### config.mk
export PLATFORM = asap7
export DESIGN_NAME = instr_encoder
export DESIGN_NICKNAME = d
export VERILOG_FILES = /design/src/rtl/instr_encoder_pkg.sv /design/src/rtl/instr_encoder_pack.sv /design/src/rtl/instr_encoder.sv
export SDC_FILE = /design/constraint.sdc
export NUM_CORES = 1
export LEC_CHECK = 0
export ABC_CLOCK_PERIOD_IN_PS = 830
export BUFFER_PORTS_ARGS = -buffer_cell BUFx2_ASAP7_75t_R
export CELL_PAD_IN_SITES_DETAIL_PLACEMENT = 1
export CELL_PAD_IN_SITES_GLOBAL_PLACEMENT = 1
export CORE_ASPECT_RATIO = 0.5
export CORE_MARGIN = 1
export CORE_UTILIZATION = 30
export CORNER = WC
export CTS_CLUSTER_SIZE = 16
export DETAILED_ROUTE_END_ITERATION = 7
export GPL_TIMING_DRIVEN = 0
export PLACE_DENSITY = 0.74
export SLEW_MARGIN = 40
export SYNTH_ARGS = -nofsm -noshare
export SYNTH_HDL_FRONTEND = slang
export SYNTH_SLANG_ARGS = --single-unit
### constraint.sdc
# times in ps, capacitances in fF
create_clock -name clk -period 830 [get_ports clk]
set_clock_uncertainty 20 [all_clocks]
set_input_delay 83 -clock clk [delete_from_list [all_inputs] [get_ports clk]]
set_output_delay 83 -clock clk [all_outputs]
set_load 2 [all_outputs]
### src/rtl/instr_encoder_pkg.sv
// Shared definitions for the instruction encoder and the main control decoder:
// instruction kinds, MIPS opcodes, the NOP word and the encoder state encoding.
package instr_encoder_pkg;

    typedef enum logic [2:0] {
        KIND_R    = 3'd0,
        KIND_LW   = 3'd1,
        KIND_SW   = 3'd2,
        KIND_BEQ  = 3'd3,
        KIND_J    = 3'd4,
        KIND_LUI  = 3'd5,
        KIND_ORI  = 3'd6,
        KIND_ADDI = 3'd7
    } kind_t;

    localparam logic [5:0] OP_RTYPE = 6'h00;
    localparam logic [5:0] OP_LW    = 6'h23;
    localparam logic [5:0] OP_SW    = 6'h2B;
    localparam logic [5:0] OP_BEQ   = 6'h04;
    localparam logic [5:0] OP_J     = 6'h02;
    localparam logic [5:0] OP_LUI   = 6'h0F;
    localparam logic [5:0] OP_ORI   = 6'h0D;
    localparam logic [5:0] OP_ADDI  = 6'h08;

    // sll $0, $0, 0
    localparam logic [31:0] NOP_WORD = 32'h0000_0000;

    typedef enum logic [1:0] {
        ST_IDLE = 2'd0,
        ST_LOAD = 2'd1,
        ST_PAD  = 2'd2,
        ST_DONE = 2'd3
    } state_t;

endpackage

### src/rtl/instr_encoder_pack.sv
// Combinational packer: instruction kind plus fields -> 32-bit MIPS word.
// Fields a kind does not use are ignored.
module instr_pack
    import instr_encoder_pkg::*;
(
    input  logic [2:0]  kind,
    input  logic [4:0]  rs,
    input  logic [4:0]  rt,
    input  logic [4:0]  rd,
    input  logic [4:0]  shamt,
    input  logic [5:0]  funct,
    input  logic [15:0] imm,
    input  logic [25:0] target,
    output logic [31:0] word
);

    always_comb begin
        word = NOP_WORD;
        case (kind_t'(kind))
            KIND_R:    word = {OP_RTYPE, rs, rt, rd, shamt, funct};
            KIND_LW:   word = {OP_LW, rs, rt, imm};
            KIND_SW:   word = {OP_SW, rs, rt, imm};
            KIND_BEQ:  word = {OP_BEQ, rs, rt, imm};
            KIND_J:    word = {OP_J, target};
            // LUI has no source register; the rs field is forced to zero
            KIND_LUI:  word = {OP_LUI, 5'd0, rt, imm};
            KIND_ORI:  word = {OP_ORI, rs, rt, imm};
            KIND_ADDI: word = {OP_ADDI, rs, rt, imm};
            default:   word = NOP_WORD;
        endcase
    end

endmodule

### src/rtl/instr_encoder.sv
// Streams instruction intents into instruction memory as packed MIPS words.
// Define ENC_NOP_PAD_EN to fill the slots after the last word with NOPs.
module instr_encoder
    import instr_encoder_pkg::*;
#(
    parameter int unsigned       DEPTH     = 64,
    parameter int unsigned       ADDR_W    = 32,
    parameter logic [ADDR_W-1:0] BASE_ADDR = '0
) (
    input  logic              clk,
    input  logic              rstn,
    input  logic              start,
    input  logic              in_valid,
    output logic              in_ready,
    input  logic              in_last,
    input  logic [2:0]        in_kind,
    input  logic [4:0]        in_rs,
    input  logic [4:0]        in_rt,
    input  logic [4:0]        in_rd,
    input  logic [4:0]        in_shamt,
    input  logic [5:0]        in_funct,
    input  logic [15:0]       in_imm,
    input  logic [25:0]       in_target,
    output logic              imem_we,
    output logic [ADDR_W-1:0] imem_addr,
    output logic [31:0]       imem_wdata,
    output logic              busy,
    output logic              done,
    output logic              err,
    output logic [ADDR_W-1:0] count
);

    localparam int unsigned       SLOT_W    = $clog2(DEPTH + 1);
    localparam logic [SLOT_W-1:0] SLOT_MAX  = SLOT_W'(DEPTH);
    localparam logic [SLOT_W-1:0] SLOT_LAST = SLOT_W'(DEPTH - 1);

    state_t            state;
    logic [SLOT_W-1:0] slot;
    logic [ADDR_W-1:0] ptr;
    logic [31:0]       word;
    logic              accept;

    instr_pack u_pack (
        .kind   (in_kind),
        .rs     (in_rs),
        .rt     (in_rt),
        .rd     (in_rd),
        .shamt  (in_shamt),
        .funct  (in_funct),
        .imm    (in_imm),
        .target (in_target),
        .word   (word)
    );

    // Handshake: a word transfers on any rising edge where in_valid && in_ready.
    assign in_ready = (state == ST_LOAD) && (slot < SLOT_MAX);
    assign accept   = in_valid && in_ready;
    assign busy     = (state == ST_LOAD) || (state == ST_PAD);

    always_ff @(posedge clk) begin
        if (!rstn) begin
            state      <= ST_IDLE;
            slot       <= '0;
            ptr        <= BASE_ADDR;
            imem_we    <= 1'b0;
            imem_addr  <= BASE_ADDR;
            imem_wdata <= '0;
            done       <= 1'b0;
            err        <= 1'b0;
            count      <= '0;
        end else begin
            imem_we <= 1'b0;
            case (state)
                ST_IDLE, ST_DONE: begin
                    if (start) begin
                        state <= ST_LOAD;
                        slot  <= '0;
                        ptr   <= BASE_ADDR;
                        count <= '0;
                        err   <= 1'b0;
                        done  <= 1'b0;
                    end
                end
                ST_LOAD: begin
                    if (accept) begin
                        imem_we    <= 1'b1;
                        imem_addr  <= ptr;
                        imem_wdata <= word;
                        ptr        <= ptr + ADDR_W'(4);
                        slot       <= slot + 1'b1;
                        count      <= count + 1'b1;
                        if (in_last) begin
`ifdef ENC_NOP_PAD_EN
                            if (slot == SLOT_LAST) begin
                                state <= ST_DONE;
                                done  <= 1'b1;
                            end else begin
                                state <= ST_PAD;
                            end
`else
                            state <= ST_DONE;
                            done  <= 1'b1;
`endif
                        end else if (slot == SLOT_LAST) begin
                            // memory full before the program ended
                            state <= ST_DONE;
                            done  <= 1'b1;
                            err   <= 1'b1;
                        end
                    end
                end
`ifdef ENC_NOP_PAD_EN
                ST_PAD: begin
                    imem_we    <= 1'b1;
                    imem_addr  <= ptr;
                    imem_wdata <= NOP_WORD;
                    ptr        <= ptr + ADDR_W'(4);
                    slot       <= slot + 1'b1;
                    count      <= count + 1'b1;
                    if (slot == SLOT_LAST) begin
                        state <= ST_DONE;
                        done  <= 1'b1;
                    end
                end
`endif
                default: state <= ST_IDLE;
            endcase
        end
    end

endmodule
==> flow_metrics.py, run 1 <==
metrics = {
    "layout": {
        "layout.nets": 1183,
        "diodes": 0,
        "final_util": 0.371,
        "final_cell_mix": "BUFx2 (279), DFFHQNx1 (135), INVx1 (122), AND2x2 (94), OR3x1 (57)",
        "fin_cells": 1242,
        "drive_gt1_frac": 0.493,
        "final_common_cell": "BUFx2",
        "syn2layout_area_growth_pct": 21.5,
        "final_area_um2": 132,
    },
    "min_path": {
        "whs_endpoint": "err",
        "whs_path_depth": 4,
        "hold_path_class": "in -> reg",
        "hold_path.startpoint": "in_last",
    },
    "yosys": {
        "post_synth_and_or_nand_nor_area_fraction": 0.293,
        "async_flop_share": 0,
        "synth.cell_area_um2": 108,
        "synthAdderAreaFrac": 0,
        "synth_compound_area_frac": 0.173,
        "ys_types": 39,
        "synthCells": 914,
        "synth_comb_area_leader": "simple AND/OR/NAND/NOR gates",
        "synth_warnings": 1,
        "synth_seq_cells": 135,
        "synth-seq-area-share": 0.363,
        "yosys.area_share.xor_xnor": 0.0400,
        "synthFlopType": "DFFHQNx1",
        "avgSynthCellArea_um2": 0.119,
    },
    "drt": {
        "first_pass_iters": 4,
        "drtIter0Drc": 127,
        "totalWireLength_mm": 2.83,
        "final_antenna_net_count": 0,
        "wire_per_inst_um": 2.27,
        "dr_total_vias": 8535,
        "drc": 0,
        "viasPerCell": 6.87,
    },
    "place": {
        "dpl-instance-area_um2": 125,
        "io_buffers": 171,
        "dp_slack_ps": 297,
        "post-dp-hpwl_mm": 2.22,
        "gp_congestion": 0.554,
        "dpl.cell_count": 1210,
    },
    "power": {
        "power_per_cell_area_mw_per_mm2": 3130,
        "p_sw_mw": 0.0995,
        "internal_power_mw": 0.311,
        "vdd_drop_max_uv": 1230,
        "power_frac_comb": 0.124,
        "swShare": 0.241,
        "p_leak_nw": 1850,
        "seq_power_share": 0.392,
        "clock_power_share": 0.484,
        "p_total_mw": 0.412,
    },
    "floorplan": {
        "die_w_um": 28.9,
        "initial_core_util": 0.305,
        "ios": 177,
        "core_region_area_um2": 355,
        "die_h_um": 15.4,
        "num_rows": 49,
        "dieArea_um2": 446,
    },
    "timing": {
        "min_period_ps": 536,
        "finalMaxSlewViolations": 0,
        "period_share": 0.645,
        "fin_ws_ps": 294,
        "setup_tns_ps": 0,
        "finalHoldWorstSlack_ps": 20.8,
        "finalSetupViolations": 0,
        "finalHoldViolations": 0,
        "fmax_mhz": 1870,
        "rsz0062_at_grt": "false",
        "worst_slew_pin_slew_ps": 143,
        "max_slew_margin": 0.552,
    },
    "clock_network": {
        "clock_sinks": 135,
        "cts_tree": "built",
        "clk_latency_ps": 115,
        "root_buffer": "BUFx8",
        "postCtsSetupBuffers": 0,
        "cts_max_level": 4,
        "cts_made_buffers": 17,
        "clkTransAtPathRegs_ps": 19,
        "cts_buffer_depth": 2,
    },
    "worst_setup_path": {
        "rrSetupSlack_ps": 294,
        "critPathKind": "reg -> reg",
        "required_ps": 900,
        "worst_ep_arrival_time_ps": 606,
        "crit_path_end_kind": "flip-flop",
        "r2r_start": "state[0]",
        "cp-start-kind": "flip-flop",
        "worstRegToRegCells": 7,
        "r2r-end": "imem_addr[3]",
        "cp_max_fo": 10,
    },
    "grt": {
        "overflow": 0,
        "grt_pass1_wl_mm": 4.41,
        "grt_max_degree": 17,
        "grt_usage": 0.0778,
        "grt_pass1_vias": 8656,
    },
    "outcome": {
        "status": "finished, final reports clean",
    },
    "job": {
        "drv_cap": 0,
    },
}
## metal layers
layer  vias to the layer above  GRT usage  wire length [µm]
M1                        3382          -                 -
M2                        4601      0.160              1100
M3                         383      0.165              1430
M4                         169     0.0233               151
M5                           0     0.0289               148
M6                           0          0                 0
M7                           -          0                 0
## power groups by stage
stage / clock (mW) / sequential, mW / combinational [mW]
floorplan: 0 / 0.166 / 0.0352
global placement: 0 / 0.166 / 0.0509
detailed placement: 0 / 0.166 / 0.0515
CTS: 0.202 / 0.162 / 0.0517
global route: 0.207 / 0.162 / 0.0540
finish: 0.200 / 0.162 / 0.0511
## Yosys cell counts (3+ instances only)
| master | number | area share |
|---|---|---|
| BUFx2 | 105 | 0.071 |
| AND3x1 | 31 | 0.025 |
| AND2x2 | 94 | 0.076 |
| OR5x1 | 6 | 0.0065 |
| AND5x1 | 7 | 0.0075 |
| NOR2x1 | 25 | 0.020 |
| AND4x1 | 11 | 0.010 |
| OA21x2 | 27 | 0.025 |
| XNOR2x2 | 23 | 0.034 |
| AOI21x1 | 21 | 0.023 |
| AO32x1 | 17 | 0.018 |
| OR4x2 | 3 | 0.0032 |
| INVx2 | 4 | 0.0022 |
| AOI211x1 | 7 | 0.011 |
| BUFx3 | 6 | 0.0048 |
| INVx1 | 122 | 0.049 |
| XOR2x2 | 4 | 0.0059 |
| OA211x2 | 46 | 0.050 |
| AO21x1 | 30 | 0.024 |
| OR3x1 | 57 | 0.046 |
| OR2x2 | 28 | 0.023 |
| NAND2x1 | 45 | 0.036 |
| DFFHQNx1 | 135 | 0.36 |
| OAI21x1 | 11 | 0.012 |
| OR4x1 | 33 | 0.031 |
## flip-flops by register name, summed over array words and instances (netlist names)
name / count
slot: 7
err: 1
done: 1
ptr: 30
state: 2
imem_addr: 30
imem_we: 1
count: 32
imem_wdata: 31
## how the worst max path moves through the flow
stage / from / endpoint / slack, ps
detailed placement: state[0] / imem_addr[5] / 297
global route: state[0] / imem_addr[3] / 281
finish: state[0] / imem_addr[3] / 294
floorplan: count[0] / count[12] / 362
CTS: state[0] / imem_addr[3] / 296
global placement: state[0] / imem_addr[5] / 306
## area by class of cell
type                       count  area (µm²)
fill                        2226         223
clock buffer                  23        6.18
timing repair buffer         172        12.5
sequential                   135        39.4
clock inverter                 8       0.948
tie                            3       0.131
buffer                       113        8.59
inverter                     126        5.57
multi-input combinational    539        54.8
tap                          123        3.59
## what timing repair did
action / in CTS / in global routing
gates resized for setup: 0 / 0
hold buffers: 1 / 0
hold endpoints to repair: 1 / 0
## critical path, stage by stage (launching register included)
cell and delay [ps]:
DFFHQNx1 108, INVx1 56, AND4x1 57, BUFx2 48, BUFx2 72, BUFx2 69
OA211x2 50, BUFx2 27
## kinds of logic (layout without fill, tap and decap cells)
group | after synthesis | after routing
DFF | 135 | 135
AOI/OAI and AO/OA | 166 | 166
xor gates and xnor gates | 27 | 27
other | 1 | 3
and+or+nand+nor | 346 | 346
buffers and inverters | 239 | 442
(Power assumes the default switching activity.)
==> inputs of run 2 (changes only) <==
--- a/config.mk
+++ b/config.mk
@@ -5,7 +5,7 @@
 export SDC_FILE = /design/constraint.sdc
 export NUM_CORES = 1
 export LEC_CHECK = 0
-export ABC_CLOCK_PERIOD_IN_PS = 830
+export ABC_CLOCK_PERIOD_IN_PS = 455
 export BUFFER_PORTS_ARGS = -buffer_cell BUFx2_ASAP7_75t_R
 export CELL_PAD_IN_SITES_DETAIL_PLACEMENT = 1
 export CELL_PAD_IN_SITES_GLOBAL_PLACEMENT = 1
@@ -16,7 +16,7 @@
 export CTS_CLUSTER_SIZE = 16
 export DETAILED_ROUTE_END_ITERATION = 7
 export GPL_TIMING_DRIVEN = 0
-export PLACE_DENSITY = 0.74
+export PLACE_DENSITY = 0.76
 export SLEW_MARGIN = 40
 export SYNTH_ARGS = -nofsm -noshare
 export SYNTH_HDL_FRONTEND = slang
==> constraint.sdc (replaced) <==
# times in ps, capacitances in fF
create_clock -name clk -period 455 [get_ports clk]
set_clock_uncertainty 20 [all_clocks]
set_input_delay 45.5 -clock clk [delete_from_list [all_inputs] [get_ports clk]]
set_output_delay 45.5 -clock clk [all_outputs]
set_load 2 [all_outputs]
==> run 2 against run 1 <==
Effect of this change: the run now ends with negative setup slack unresolved; first-iteration DRC count grew 56%; final area grew 4.9%; non-clock buffer count grew 68; flip-flop and latch count is the same; maximum frequency grew 16%; wire length grew 5.1%; register-to-register slack lost 300 ps.
==> flow_metrics.py, run 2 (synthesis gave the netlist of run 1 again) <==
metrics = {
    "layout": {
        "top_register": "count",
        "layout.nets": 1251,
        "final_cell_mix": "BUFx2 (325), DFFHQNx1 (135), INVx1 (121), AND2x2 (92), OR3x1 (56)",
        "drive_gt1_frac": 0.529,
        "syn2layout_area_growth_pct": 27.5,
        "reg.largest.list": "count x32, imem_wdata x31",
        "final_common_cell": "BUFx2",
        "diodes": 0,
        "largest_reg_flops": 32,
        "final_area_um2": 138,
    },
    "drt": {
        "drc": 0,
        "totalWireLength_mm": 2.97,
        "drtIter0Drc": 198,
        "dr_total_vias": 8910,
        "final_antenna_net_count": 0,
        "viasPerCell": 6.80,
        "wire_per_inst_um": 2.27,
        "first_pass_iters": 3,
    },
    "worst_setup_path": {
        "critPathKind": "reg -> reg",
        "required_ps": 525,
        "worst_ep_arrival_time_ps": 530,
        "cp-start-kind": "flip-flop",
        "cp_max_fo": 5,
        "crit_path_end_kind": "flip-flop",
    },
    "clock_network": {
        "clkTransAtPathRegs_ps": 20,
        "cts_max_level": 4,
        "root_buffer": "BUFx8",
        "cts_buffer_depth": 2,
        "clock_sinks": 135,
        "cts_made_buffers": 17,
        "clk_latency_ps": 114,
        "cts_tree": "built",
    },
    "outcome": {
        "status": "finished with violations",
        "violations": "negative setup slack",
    },
    "grt": {
        "grt_pass1_wl_mm": 4.52,
        "grt_usage": 0.0797,
        "overflow": 0,
        "grt_pass1_vias": 8822,
        "grt_max_degree": 17,
    },
    "timing": {
        "finalSetupViolations": 4,
        "finalHoldViolations": 0,
        "finalMaxSlewViolations": 0,
        "setup_tns_ps": -11.1,
        "rsz0062_at_grt": "true",
        "worst_slew_pin_slew_ps": 144,
        "fmax_mhz": 2170,
        "min_period_ps": 460,
        "fin_ws_ps": -4.91,
        "max_slew_margin": 0.550,
        "period_share": 1.01,
    },
    "power": {
        "power_per_cell_area_mw_per_mm2": 5600,
        "p_leak_nw": 2000,
        "vdd_drop_max_uv": 2780,
    },
    "floorplan": {
        "dieArea_um2": 446,
        "die_h_um": 15.4,
        "initial_core_util": 0.305,
        "core_region_area_um2": 355,
        "num_rows": 49,
        "ios": 177,
        "die_w_um": 28.9,
    },
    "place": {
        "dpl-instance-area_um2": 125,
        "gp_congestion": 0.558,
        "dp_slack_ps": -53.4,
        "post-dp-hpwl_mm": 2.22,
        "io_buffers": 171,
    },
    "min_path": {
        "hold_path_class": "in -> reg",
    },
    "job": {
        "drv_cap": 0,
    },
}
run 2: cell type report:
| type | instances | area (µm²) |
|---|---|---|
| flip-flops and latches | 135 | 39.4 |
| clock buffers | 24 | 6.62 |
| fillers | 2256 | 217 |
| multi-input cells | 539 | 55.2 |
| clock inverters | 7 | 0.671 |
| plain buffers | 111 | 9.11 |
| repair buffers | 242 | 17.8 |
| tie cells | 3 | 0.131 |
| inverters | 126 | 5.58 |
| well taps | 123 | 3.59 |
run 2: path summary, 6_finish.rpt:
| path | startpoint | end | slack (ps) | depth (start not counted) |
|---|---|---|---|---|
| worst max-delay path | count[11] | count[29] | -5 | 5 |
| worst min-delay path | in_last | err | 5 | 5 |
| worst max register to register | count[11] | count[29] | -5 | 5 |
| worst min register to register | imem_wdata[29] | imem_wdata[29] | 67 | 1 |
run 2: power by group:
group / total, mW / internal [mW] / switching, mW
Combinational: 0.0988 / 0.0492 / 0.0481
Sequential: 0.294 / 0.291 / 0.00317
Clock: 0.381 / 0.249 / 0.133
Total: 0.774 / 0.588 / 0.184
run 2: routing by layer:
| layer | global-route usage | up-vias | wire [µm] |
|---|---|---|---|
| M1 | - | 3518 | - |
| M7 | 0 | - | 0 |
| M4 | 0.0220 | 159 | 160 |
| M6 | 0 | 0 | 0 |
| M5 | 0.0238 | 2 | 122 |
| M3 | 0.173 | 400 | 1540 |
| M2 | 0.166 | 4831 | 1150 |
run 2: worst max-delay path, cell delays in order, from the launching register on:
cell	delay (ps)
DFFHQNx1	93
OR4x1	69
OR5x2	99
AOI21x1	51
AND5x1	69
OA21x2	33
run 2: through the flow:
step                hold slack, ps  total power, mW  std cells  utilization
finish                        5.36            0.774       1310        0.389
global route                  4.02            0.793       1310        0.389
CTS                           3.39            0.778       1287        0.383
detailed placement            65.7            0.395       1210        0.351
global placement              66.9            0.394       1210        0.351
floorplan                     42.4            0.366        916            -
run 2: repair_timing:
action / in CTS / in global routing
gates cloned: 1 / 0
pin swaps: 7 / 13
endpoints found under the setup margin: 116 / 90
endpoints found under the hold margin: 3 / 0
resized for setup: 26 / 14
setup buffers: 41 / 24
hold buffers: 5 / 0
